File: config.mk
export PLATFORM = asap7
export DESIGN_NAME = uart_rx_bit_sampler
export DESIGN_NICKNAME = d
export VERILOG_FILES = /design/src/rtl/uart_rx_bit_sampler.sv
export SDC_FILE = /design/constraint.sdc
export NUM_CORES = 1
export LEC_CHECK = 0
export BUFFER_PORTS_ARGS = -buffer_cell BUFx2_ASAP7_75t_R
export CORE_UTILIZATION = 64
export CORNER = TC
export DETAILED_ROUTE_END_ITERATION = 12
export GPL_TIMING_DRIVEN = 0
export PLACE_DENSITY = 0.85
export SYNTH_ARGS = -nofsm -noshare
export SYNTH_HDL_FRONTEND = slang
export SYNTH_SLANG_ARGS = --single-unit
File: constraint.sdc
# times in ps, capacitances in fF
create_clock -name clk -period 620 [get_ports clk]
set_input_delay 124 -clock clk [delete_from_list [all_inputs] [get_ports clk]]
set_output_delay 124 -clock clk [all_outputs]
set_load 2 [all_outputs]
File: src/rtl/uart_rx_bit_sampler.sv
// uart_rx_bit_sampler: UART receive front end.
// Free-running 1x (transmit) and 8x (receive) baud ticks, a 2-flop rx
// synchronizer, and an 8x-oversampled start detector / bit sampler that
// majority-votes samples 3, 4 and 5 of every frame bit and strobes the
// voted value with its frame position.
// Optional feature macro: UART_RX_FRAME_ERR_EN adds the frame_err output
// and holds off start detection after a bad stop bit until the line idles.
module uart_rx_bit_sampler #(
  parameter int BAUD_RATE = 115200,
  parameter int FREQUENCY = 100000000,
  parameter int DATA_BITS = 8
) (
  input  logic       clk,
  input  logic       rst,
  input  logic       rx,
  output logic       tx_bd_en,
  output logic       rx_bd_en,
  output logic       rx_bit,
  output logic       rx_bit_rdy,
  output logic [3:0] bit_idx,
  output logic       busy,
  output logic       false_start
`ifdef UART_RX_FRAME_ERR_EN
  ,
  output logic       frame_err
`endif
);

  localparam int TX_DIV = FREQUENCY / BAUD_RATE;
  localparam int RX_DIV = FREQUENCY / (8 * BAUD_RATE);
  localparam int TXW    = $clog2(TX_DIV);
  localparam int RXW    = $clog2(RX_DIV);

  typedef enum logic [2:0] {
    S_IDLE,
    S_START,
    S_DATA,
    S_STOP,
    S_BREAK   // bad stop seen; wait for the line to idle high
  } state_t;

  logic [TXW-1:0] tx_cnt_q;
  logic [RXW-1:0] rx_cnt_q;
  logic           tx_tick_q, rx_tick_q;
  logic           rx_s1_q, rx_s_q;

  state_t         state_q, state_d;
  logic [2:0]     tk_q, tk_d;
  logic [2:0]     smp_q, smp_d;
  logic           bit_q, bit_d;
  logic [3:0]     idx_q, idx_d;
  logic           rdy_q, rdy_d;
  logic           busy_q, busy_d;
  logic           fs_q, fs_d;
  logic           fe_q, fe_d;
  logic           vote;

  // Baud counters: independent, each wraps at DIV-1; tick lands the cycle after the wrap
  always_ff @(posedge clk or posedge rst) begin
    if (rst) begin
      tx_cnt_q  <= '0;
      rx_cnt_q  <= '0;
      tx_tick_q <= 1'b0;
      rx_tick_q <= 1'b0;
    end else begin
      tx_tick_q <= (tx_cnt_q == TXW'(TX_DIV - 1));
      rx_tick_q <= (rx_cnt_q == RXW'(RX_DIV - 1));
      tx_cnt_q  <= (tx_cnt_q == TXW'(TX_DIV - 1)) ? '0 : tx_cnt_q + TXW'(1);
      rx_cnt_q  <= (rx_cnt_q == RXW'(RX_DIV - 1)) ? '0 : rx_cnt_q + RXW'(1);
    end
  end

  // Two-flop synchronizer for the asynchronous serial line, idles high
  always_ff @(posedge clk or posedge rst) begin
    if (rst) begin
      rx_s1_q <= 1'b1;
      rx_s_q  <= 1'b1;
    end else begin
      rx_s1_q <= rx;
      rx_s_q  <= rx_s1_q;
    end
  end

  // 2-of-3 majority over the mid-bit samples
  assign vote = (smp_q[0] & smp_q[1]) | (smp_q[0] & smp_q[2]) | (smp_q[1] & smp_q[2]);

  // Sampler FSM state and output registers
  always_ff @(posedge clk or posedge rst) begin
    if (rst) begin
      state_q <= S_IDLE;
      tk_q    <= '0;
      smp_q   <= '0;
      bit_q   <= 1'b1;
      idx_q   <= '0;
      rdy_q   <= 1'b0;
      busy_q  <= 1'b0;
      fs_q    <= 1'b0;
      fe_q    <= 1'b0;
    end else begin
      state_q <= state_d;
      tk_q    <= tk_d;
      smp_q   <= smp_d;
      bit_q   <= bit_d;
      idx_q   <= idx_d;
      rdy_q   <= rdy_d;
      busy_q  <= busy_d;
      fs_q    <= fs_d;
      fe_q    <= fe_d;
    end
  end

  // Next state: advances only on 8x ticks; strobes are single-cycle
  always_comb begin
    state_d = state_q;
    tk_d    = tk_q;
    smp_d   = smp_q;
    bit_d   = bit_q;
    idx_d   = idx_q;
    rdy_d   = 1'b0;
    busy_d  = busy_q;
    fs_d    = 1'b0;
    fe_d    = 1'b0;

    if (rx_tick_q) begin
      // tk wraps 7->0 by width, so each bit is exactly 8 ticks
      if (state_q == S_START || state_q == S_DATA || state_q == S_STOP) begin
        tk_d = tk_q + 3'd1;
        if (tk_q == 3'd3) smp_d[0] = rx_s_q;
        if (tk_q == 3'd4) smp_d[1] = rx_s_q;
        if (tk_q == 3'd5) smp_d[2] = rx_s_q;
      end

      case (state_q)
        S_IDLE: begin
          if (!rx_s_q) begin
            busy_d  = 1'b1;
            tk_d    = '0;
            state_d = S_START;
          end
        end
        S_START: begin
          if (tk_q == 3'd7) begin
            if (!vote) begin
              rdy_d   = 1'b1;
              bit_d   = 1'b0;
              idx_d   = '0;
              state_d = S_DATA;
            end else begin
              fs_d    = 1'b1;
              busy_d  = 1'b0;
              state_d = S_IDLE;
            end
          end
        end
        S_DATA: begin
          if (tk_q == 3'd7) begin
            rdy_d = 1'b1;
            bit_d = vote;
            idx_d = idx_q + 4'd1;
            if (idx_q + 4'd1 == 4'(DATA_BITS)) state_d = S_STOP;
          end
        end
        S_STOP: begin
          if (tk_q == 3'd7) begin
            rdy_d   = 1'b1;
            bit_d   = vote;
            idx_d   = 4'(DATA_BITS + 1);
            busy_d  = 1'b0;
            state_d = S_IDLE;
`ifdef UART_RX_FRAME_ERR_EN
            if (!vote) begin
              fe_d    = 1'b1;
              state_d = S_BREAK;
            end
`endif
          end
        end
        S_BREAK: begin
          if (rx_s_q) state_d = S_IDLE;
        end
        default: state_d = S_IDLE;
      endcase
    end
  end

  assign tx_bd_en    = tx_tick_q;
  assign rx_bd_en    = rx_tick_q;
  assign rx_bit      = bit_q;
  assign rx_bit_rdy  = rdy_q;
  assign bit_idx     = idx_q;
  assign busy        = busy_q;
  assign false_start = fs_q;
`ifdef UART_RX_FRAME_ERR_EN
  assign frame_err   = fe_q;
`else
  logic unused_fe;
  assign unused_fe   = fe_q;
`endif

endmodule

# Word-level counts from Yosys, hierarchy flattened
# Index checks and enable logic that the tools add are counted.
# Widths: inputs -> output; s select.
[word_totals] inputBits=3 elab_cells=95 output_inout_bits=10 rom_bits=0 latch_bits=0 register_bits=38 memories=0 ramBits=0
[op_classes] multipliers=0 eq_ne=20 addsub=4 n_lt_le_gt_ge=0 div=0 n_bitwise=5 reduce_logical=14 mux=36 shift=0
[ops] cell="$mux 3" count=9
[ops] cell="$mux 4" count=4
[ops] cell="$mux 1" count=15
[ops] cell="$pmux 3 s5" count=1
[ops] cell="$eq 3x3->1 const B" count=4
[ops] cell="$pmux 4 s3" count=1
[ops] cell="$reduce_and 6->1" count=2
[ops] cell="$add 10x1->10 const B" count=1
[ops] cell="$eq 10x10->1 const B" count=1
[ops] cell="$mux 10" count=1
[ops] cell="$ne 2x1->1 const B" count=5
[ops] cell="$eq 3x2->1 const B" count=3
[ops] cell="$reduce_and 3->1" count=3
[ops] cell="$ne 2x2->1 const B" count=4
[ops] cell="$add 7x1->7 const B" count=1
[ops] cell="$eq 7x7->1 const B" count=1
[ops] cell="$mux 7" count=1
[ops] cell="$reduce_and 7->1" count=1
[ops] cell="$reduce_bool 3->1" count=2
[ops] cell="$reduce_and 5->1" count=1
[ops] cell="$add 4x1->4 const B" count=1
[ops] cell="$eq 4x4->1 const B" count=1
[ops] cell="$pmux 1 s2" count=2
[ops] cell="$add 3x1->3 const B" count=1
[ops] cell="other kinds (9)" count=13

# Depth between registers and ports, before layout
# Gate-level depths: netlist (run 1).
[logic_depth] ltp_word=7 mapped_depth=6 depth_no_buf=4

# Worst setup path before layout (run 1)
# OpenSTA, ideal clock, no wires.
[synth_timing] path_type="reg2reg" startpoint="register tx_cnt_q[4]" endpoint="register tx_cnt_q[9]" arrival_time_ps=244.9 setup_slack_ps=366.6 path_stages_with_launch=5 cell_sequence="DFFASRHQNx1 -> OR5x1 -> OR5x1 -> OA211x2 -> AO21x2"
[synth_between] elab_chain_len=2 elab_cells_between_ends=3 cone_classes="add/sub: 1; eq/ne: 1; mux: 1"
[synth_lines] item="start: declaration" line="42" rtl="logic [TXW-1:0] tx_cnt_q;"
[synth_lines] item="start signal: assignment" line="68" rtl="tx_cnt_q <= (tx_cnt_q == TXW'(TX_DIV - 1)) ? '0 : tx_cnt_q + TXW'(1);"
[synth_lines] item="$add 10x1->10 / $eq 10x10->1 (equally long branches)" line="68"
[synth_lines] item="$mux 10 *" line="68"
# Mark *: on every way between the ends. The rest lies on a longest branch, timed or not.
# A chain may end at the register's enable or synchronous reset.

# Final worst setup path (run 1)
[layout_timing] startpoint="register rx_tick_q (netlist: rx_bd_en)" endpoint="output port rx_bd_en"
[layout_rtl] item="start: declaration" line="44" rtl="logic tx_tick_q, rx_tick_q;"
[layout_rtl] item="start signal: assignment" line="67" rtl="rx_tick_q <= (rx_cnt_q == RXW'(RX_DIV - 1));"
[layout_rtl] item="end: declaration" line="17" rtl="output logic rx_bd_en,"
# No word-level cell between the ends.

==> results of run 1 <==
-- critical path, delay by kind of cell, from the launching register on --
family / cells / cell delay (ps)
buffers and inverters: 3 / 72
DFF: 1 / 60
-- worst max path at each step --
stage / startpoint / slack, ps / depth (start not counted) / endpoint
4_1_cts: rx_bd_en / 309 / 3 / rx_bd_en
3_3_place_gp: rst / 304 / 2 / rx_bit
2_1_floorplan: rst / 350 / 1 / rx_bit
5_1_grt: rx_bd_en / 303 / 3 / rx_bd_en
3_5_place_dp: rst / 299 / 2 / rx_bit
6_report: rx_bd_en / 311 / 3 / rx_bd_en
-- metrics by stage --
step	power [W]	cell area, sq um	instances	hold slack (ps)
2_1_floorplan	0.0000473	28.5	217	46.6
3_3_place_gp	0.0000477	30.7	275	47.2
3_5_place_dp	0.0000478	30.7	275	48.0
4_1_cts	0.0000833	31.3	282	44.7
5_1_grt	0.0000862	31.7	283	46.1
6_report	0.0000833	31.7	283	44.7
-- final cells by class --
| type | instances | area (sq um) | share of cell area, % |
|---|---|---|---|
| sequential | 37 | 14.0 | 44.3 |
| multi-input combinational | 106 | 11.0 | 34.7 |
| tie | 37 | 1.62 | 5.11 |
| tap | 46 | 1.34 | 4.24 |
| inverter | 29 | 1.28 | 4.05 |
| timing repair buffer | 13 | 1.20 | 3.78 |
| clock buffer | 7 | 0.612 | 1.93 |
| buffer | 8 | 0.583 | 1.84 |
-- cells in the mapped netlist (2+ instances only) --
cell type	n	area share (%)
NOR2x1	8	2.6
OR4x1	8	3.0
OR3x1	9	2.9
NAND2x1	9	2.9
INVx1	29	4.7
AND2x2	3	0.98
XNOR2x2	4	2.4
AND3x1	11	3.6
AO21x1	9	2.9
NAND3x1	2	1.2
BUFx2	8	2.2
DFFASRHQNx1	37	52
OAI21x1	8	3.5
OR2x2	5	1.6
OR5x1	4	1.7
XOR2x2	2	1.2
OA21x2	9	3.4
AOI21x1	8	3.5
-- routing by layer --
layer	wire (um)	GRT usage [%]	vias to the layer above
M7	0	0	-
M6	0	0	0
M5	10	2.56	0
M4	28	2.86	15
M3	213	15.8	84
M2	136	15.6	958
M1	-	-	676
-- power by group --
group / internal, W / leakage (nW) / switching [W]
Sequential: 0.0000428 / 5.71 / 0.000000184
Combinational: 0.000000821 / 17.1 / 0.00000324
Clock: 0.0000152 / 0.648 / 0.0000211
-- sequential cells by signal, summed over array words and instances (netlist names), 2 cells and up --
register,flops
state_q,2
tk_q,3
smp_q,3
tx_cnt_q,10
rx_cnt_q,7
bit_idx,4
-- kinds of logic (layout without fill, tap and decap cells) --
group / Yosys count / after routing / synth area share [%]
flip-flops: 37 / 37 / 52.1
other: 1 / 37 / 0.163
buffers and inverters: 37 / 57 / 6.88
adder cells (fa/ha/maj): 1 / 1 / 0.488
AND/OR/NAND/NOR: 60 / 60 / 21.0
AO/OA/AOI/OAI: 39 / 39 / 15.8
XOR/XNOR: 6 / 6 / 3.58
==> metrics.txt, run 1 <==
outcome=complete, no violations; # Post-CTS Setup Buffers=0; CP Cell Sequence=BUFx2 -> INVx1 -> BUFx2; Worst path max stage delay=60 ps; Netlist Area Pre-Place=26.9 sq um; initial DRC count=24; vias in the first global route=1595; final critical-path share of the clock period=49.8%; DP Wirelength=289 um; CTS Root Cell=BUFx2; dpl ws=299 ps; H-tree levels=2; CP Max Fanout=7; ys async rst share=100%; wire per inst=1.37 um; Site Rows=23; WHS Endpoint=rx_s_q; mean area per synthesized cell=0.149 sq um; initial core utilization=67.4%; Power per Cell Area=2630 nW/um^2; Syn-to-layout area delta=17.6%; skew final=4.88 ps; R2R Path End=bit_idx[1]; post-synthesis cell count=181; GR Util All Layers=7.52%; kind of critical path=reg2out; Max-cap violations=0; DRC Markers=0; first-pass GRT wire length=672 um; post-CTS sizing=0; CP Capture Type=output pin; r2r worst-path depth=6; Total Wirelength=388 um; CP max stage cell=DFFASRHQNx1; die width=8.48 um; Most common cell on crit path=BUFx2; CP Data Arrival Time=185 ps; final setup margin=311 ps; Worst-Margin Slew=61.9 ps; peak supply drop=1.16 mV; Die Area=72.0 sq um; I/O pin total=13; Synth Flop Type=DFFASRHQNx1; Fin Setup TNS=0 ps; min Tclk post-route=309 ps; Hold Startpoint=rx_s1_q; Distinct cells, synth=26; Hold Path Class=reg2reg; ratio of cells with drive above 1 in the final layout=23.2%; vias=1733; Pre-antenna DRT Iters=3; flops & latches, synth=37; Worst R2R Start=tk_q[0]; Worst EP required=496 ps; Post-DRT Antenna Nets=0; core area=39.9 sq um; Bufs on Longest Clock Path=2; vias per cell=6.12; routability cong.=0.518; fin util=79.3%; Clock Sinks=37; Max Clock Freq=3240 MHz; gr ovfl total=0; CTS tree=built; Hold Crit Depth=1; fin nets=240; sequential element share of the synthesized area=52.1%; Slew Viols, Final=0; Clk Latency, worst-skew pair=52 ps; Ys Warns=1; Leak=23.5 nW; largest net degree at the start of global routing=38; Worst-path clk slew=32 ps; Rel. slew slack=80.7%; layout filler cell count=186; most frequent cells in the layout=DFFASRHQNx1 (37), TIEHIx1 (37), INVx1 (28); cts hold-fix bufs=0; IO Port Bufs=12; RSZ-0062 raised after global routing=false; Final Setup Violations=0; FF-to-FF setup slack=353 ps; ANT cells=0; Die H=8.48 um; startpoint types=flop; TritonCTS buffer count=5; final hold violation count=0
Note: power is estimated with default switching activity, not from simulation.
==> inputs of run 2 (changes only) <==
--- a/config.mk
+++ b/config.mk
@@ -6,11 +6,11 @@
 export NUM_CORES = 1
 export LEC_CHECK = 0
 export BUFFER_PORTS_ARGS = -buffer_cell BUFx2_ASAP7_75t_R
-export CORE_UTILIZATION = 64
+export CORE_UTILIZATION = 54
 export CORNER = TC
 export DETAILED_ROUTE_END_ITERATION = 12
 export GPL_TIMING_DRIVEN = 0
-export PLACE_DENSITY = 0.85
+export PLACE_DENSITY = 0.77
 export SYNTH_ARGS = -nofsm -noshare
 export SYNTH_HDL_FRONTEND = slang
 export SYNTH_SLANG_ARGS = --single-unit
==> constraint.sdc (replaced) <==
# times in ps, capacitances in fF
create_clock -name clk -period 280 [get_ports clk]
set_input_delay 56 -clock clk [delete_from_list [all_inputs] [get_ports clk]]
set_output_delay 56 -clock clk [all_outputs]
set_load 2 [all_outputs]
==> run 2 against run 1 <==
- global-route usage down 1.3 points
- first-iteration DRC count is 130% higher
- total power grew 120%
- die area rose by 14%
- clock skew is 0.21 ps higher
- critical path depth rose by 3
- via count shrank 0.40%
- worst hold slack got worse by 29 ps
- cell count up 2.1%
- combinational power up 130%
- sequential power grew 120%
- critical path type is now reg2reg
- largest cell class unchanged
- largest power group unchanged
==> metrics.txt, run 2 (synthesis gave the netlist of run 1 again) <==
Final Setup Violations=0 (unchanged); Hold WS=16.0 ps (was 44.7 ps); gr ovfl total=0 (unchanged); CP max stage cell=DFFASRHQNx1 (unchanged); Die H=9.06 um (was 8.48 um); Worst-Margin Slew=84.1 ps (was 61.9 ps); Post-DRT Antenna Nets=0 (unchanged); DP Wirelength=270 um (was 289 um); DP Cell Count=279 (was 275); final critical-path share of the clock period=96.0%; Slew Viols, Final=0 (unchanged); post-route M2 wirelength=140 um (was 136 um); combined area of the multi-input logic cells=11.0 sq um (unchanged); skew final=5.10 ps (was 4.88 ps); CP Max Fanout=10 (was 7); Rel. slew slack=73.7% (was 80.7%); Max Clock Freq=3720 MHz; GR Util All Layers=6.26% (was 7.52%); CP Cell Sequence=BUFx2 -> OR4x1 -> BUFx2 -> OR4x1 -> INVx1 -> OA21x2 (was BUFx2 -> INVx1 -> BUFx2); ratio of cells with drive above 1 in the final layout=23.4% (was 23.2%); Fin Setup TNS=0 ps (unchanged); largest net degree at the start of global routing=38 (unchanged); RSZ-0062 raised after global routing=false (unchanged); kind of critical path=reg2reg (was reg2out); I/O pin total=13 (unchanged); Pre-antenna DRT Iters=2 (was 3); layout filler cell count=265 (was 186); vias per cell=5.97 (was 6.12); Clock Sinks=37 (unchanged); Hold Path Class=in2async (was reg2reg); Power per Cell Area=5820 nW/um^2 (was 2630 nW/um^2); Worst path max stage delay=60 ps (about the same); final hold violation count=0 (unchanged); ANT cells=0 (unchanged); Clk Latency, worst-skew pair=52 ps (about the same); Largest Register=tx_cnt_q (unchanged); routability cong.=0.496 (was 0.518); most frequent cells in the layout=DFFASRHQNx1 (37), TIEHIx1 (37), INVx1 (29) (was DFFASRHQNx1 (37), TIEHIx1 (37), INVx1 (28)); first-pass GRT wire length=645 um (was 672 um); vias=1726 (was 1733); TritonCTS buffer count=5 (unchanged); die width=9.06 um (was 8.48 um); Worst EP required=316 ps (was 496 ps); peak supply drop=1.70 mV (was 1.16 mV); startpoint types=flop (unchanged); Pwr Total=0.000186 W (was 0.0000833 W); non-filler cells, final=289 (was 283); post-CTS sizing=0 (unchanged); IO Port Bufs=12 (unchanged); Leak=23.5 nW (about the same); Syn-to-layout area delta=18.4% (was 17.6%); initial DRC count=55 (was 24); CP Data Arrival Time=305 ps (was 185 ps); WL M3=197 um (was 213 um); fin nets=242 (was 240); M4 WL=25 um (was 28 um); # Post-CTS Setup Buffers=0 (unchanged); min Tclk post-route=269 ps; H-tree levels=2 (unchanged); Final Instance Area=31.9 sq um (was 31.7 sq um); dpl cell area=30.8 sq um (was 30.7 sq um); initial core utilization=56.8% (was 67.4%); core area=47.4 sq um (was 39.9 sq um); Worst-path clk slew=33 ps (was 32 ps); Reg area=14.0 sq um (unchanged); Bufs on Longest Clock Path=2 (unchanged); CTS tree=built (unchanged); CP Capture Type=flop (was output pin); Total Wirelength=370 um (was 388 um); outcome=complete, no violations (unchanged); vias in the first global route=1560 (was 1595); DRC Markers=0 (unchanged); CTS Root Cell=BUFx2 (unchanged); Max-cap violations=0 (unchanged); Site Rows=25 (was 23); max reg flops=10 (unchanged); wire per inst=1.28 um (was 1.37 um); Die Area=82.1 sq um (was 72.0 sq um)
==> run 2: cell count changes in the layout (fill, tap and decap cells not counted), sizes merged <==
cell  change
BUF       +2
==> run 2: final cells by class <==
cell class	count	share of cell area, %
tie	37	5.08
timing repair buffer	15	4.07
buffer	8	1.83
multi-input combinational	106	34.5
clock buffer	7	1.92
sequential	37	44.0
tap	50	4.58
inverter	29	3.98
==> run 2: worst paths after layout <==
| path | start | endpoint | slack [ps] | depth (start not counted) |
|---|---|---|---|---|
| worst max-delay path | tk_q[0] | bit_idx[1] | 11 | 6 |
| worst min-delay path | rst | tx_cnt_q[0] | 16 | 2 |
| worst max register to register | tk_q[0] | bit_idx[1] | 11 | 6 |
| worst min register to register | rx_s1_q | rx_s_q | 44 | 1 |
| max in group asynchronous | rst | rx_bit | 152 | 4 |
| min in group clk | rx | rx_s1_q | 17 | 2 |
==> run 2: timing repair <==
action	in CTS	in global routing
hold buffers	1	0
endpoints found under the hold margin	1	0
setup endpoints to repair	0	0
==> run 2: power breakdown <==
| group | switching (W) | internal [W] |
|---|---|---|
| clock network | 0.0000476 | 0.0000337 |
| registers | 0.000000412 | 0.0000946 |
| logic | 0.00000716 | 0.00000200 |
| total | 0.0000552 | 0.000130 |
==> run 2: critical path: cells and delay by family (launching register included) <==
kind                   cells  cell delay [ps]
buffers and inverters      3               84
and+or+nand+nor            2               83
DFF                        1               60
AOI/OAI and AO/OA          1               23
==> run 2: metal layers <==
layer  up-vias  share of wire [%]  track usage, %
M3          49                 53            12.8
M5           0                1.9            1.89
M7           -                  0               0
M4          12                6.8            2.64
M2         985                 38            13.2
M1         680                  -               -
M6           0                  0               0
==> run 2: metrics by stage <==
stage / util [%] / setup WS (ps)
after global routing: 67.2 / 3.52
after detailed placement: 65.0 / 17.7
after global placement: 65.0 / 18.7
final: 67.2 / 11.2
after CTS: 66.5 / 11.5
after floorplan: - / 26.6
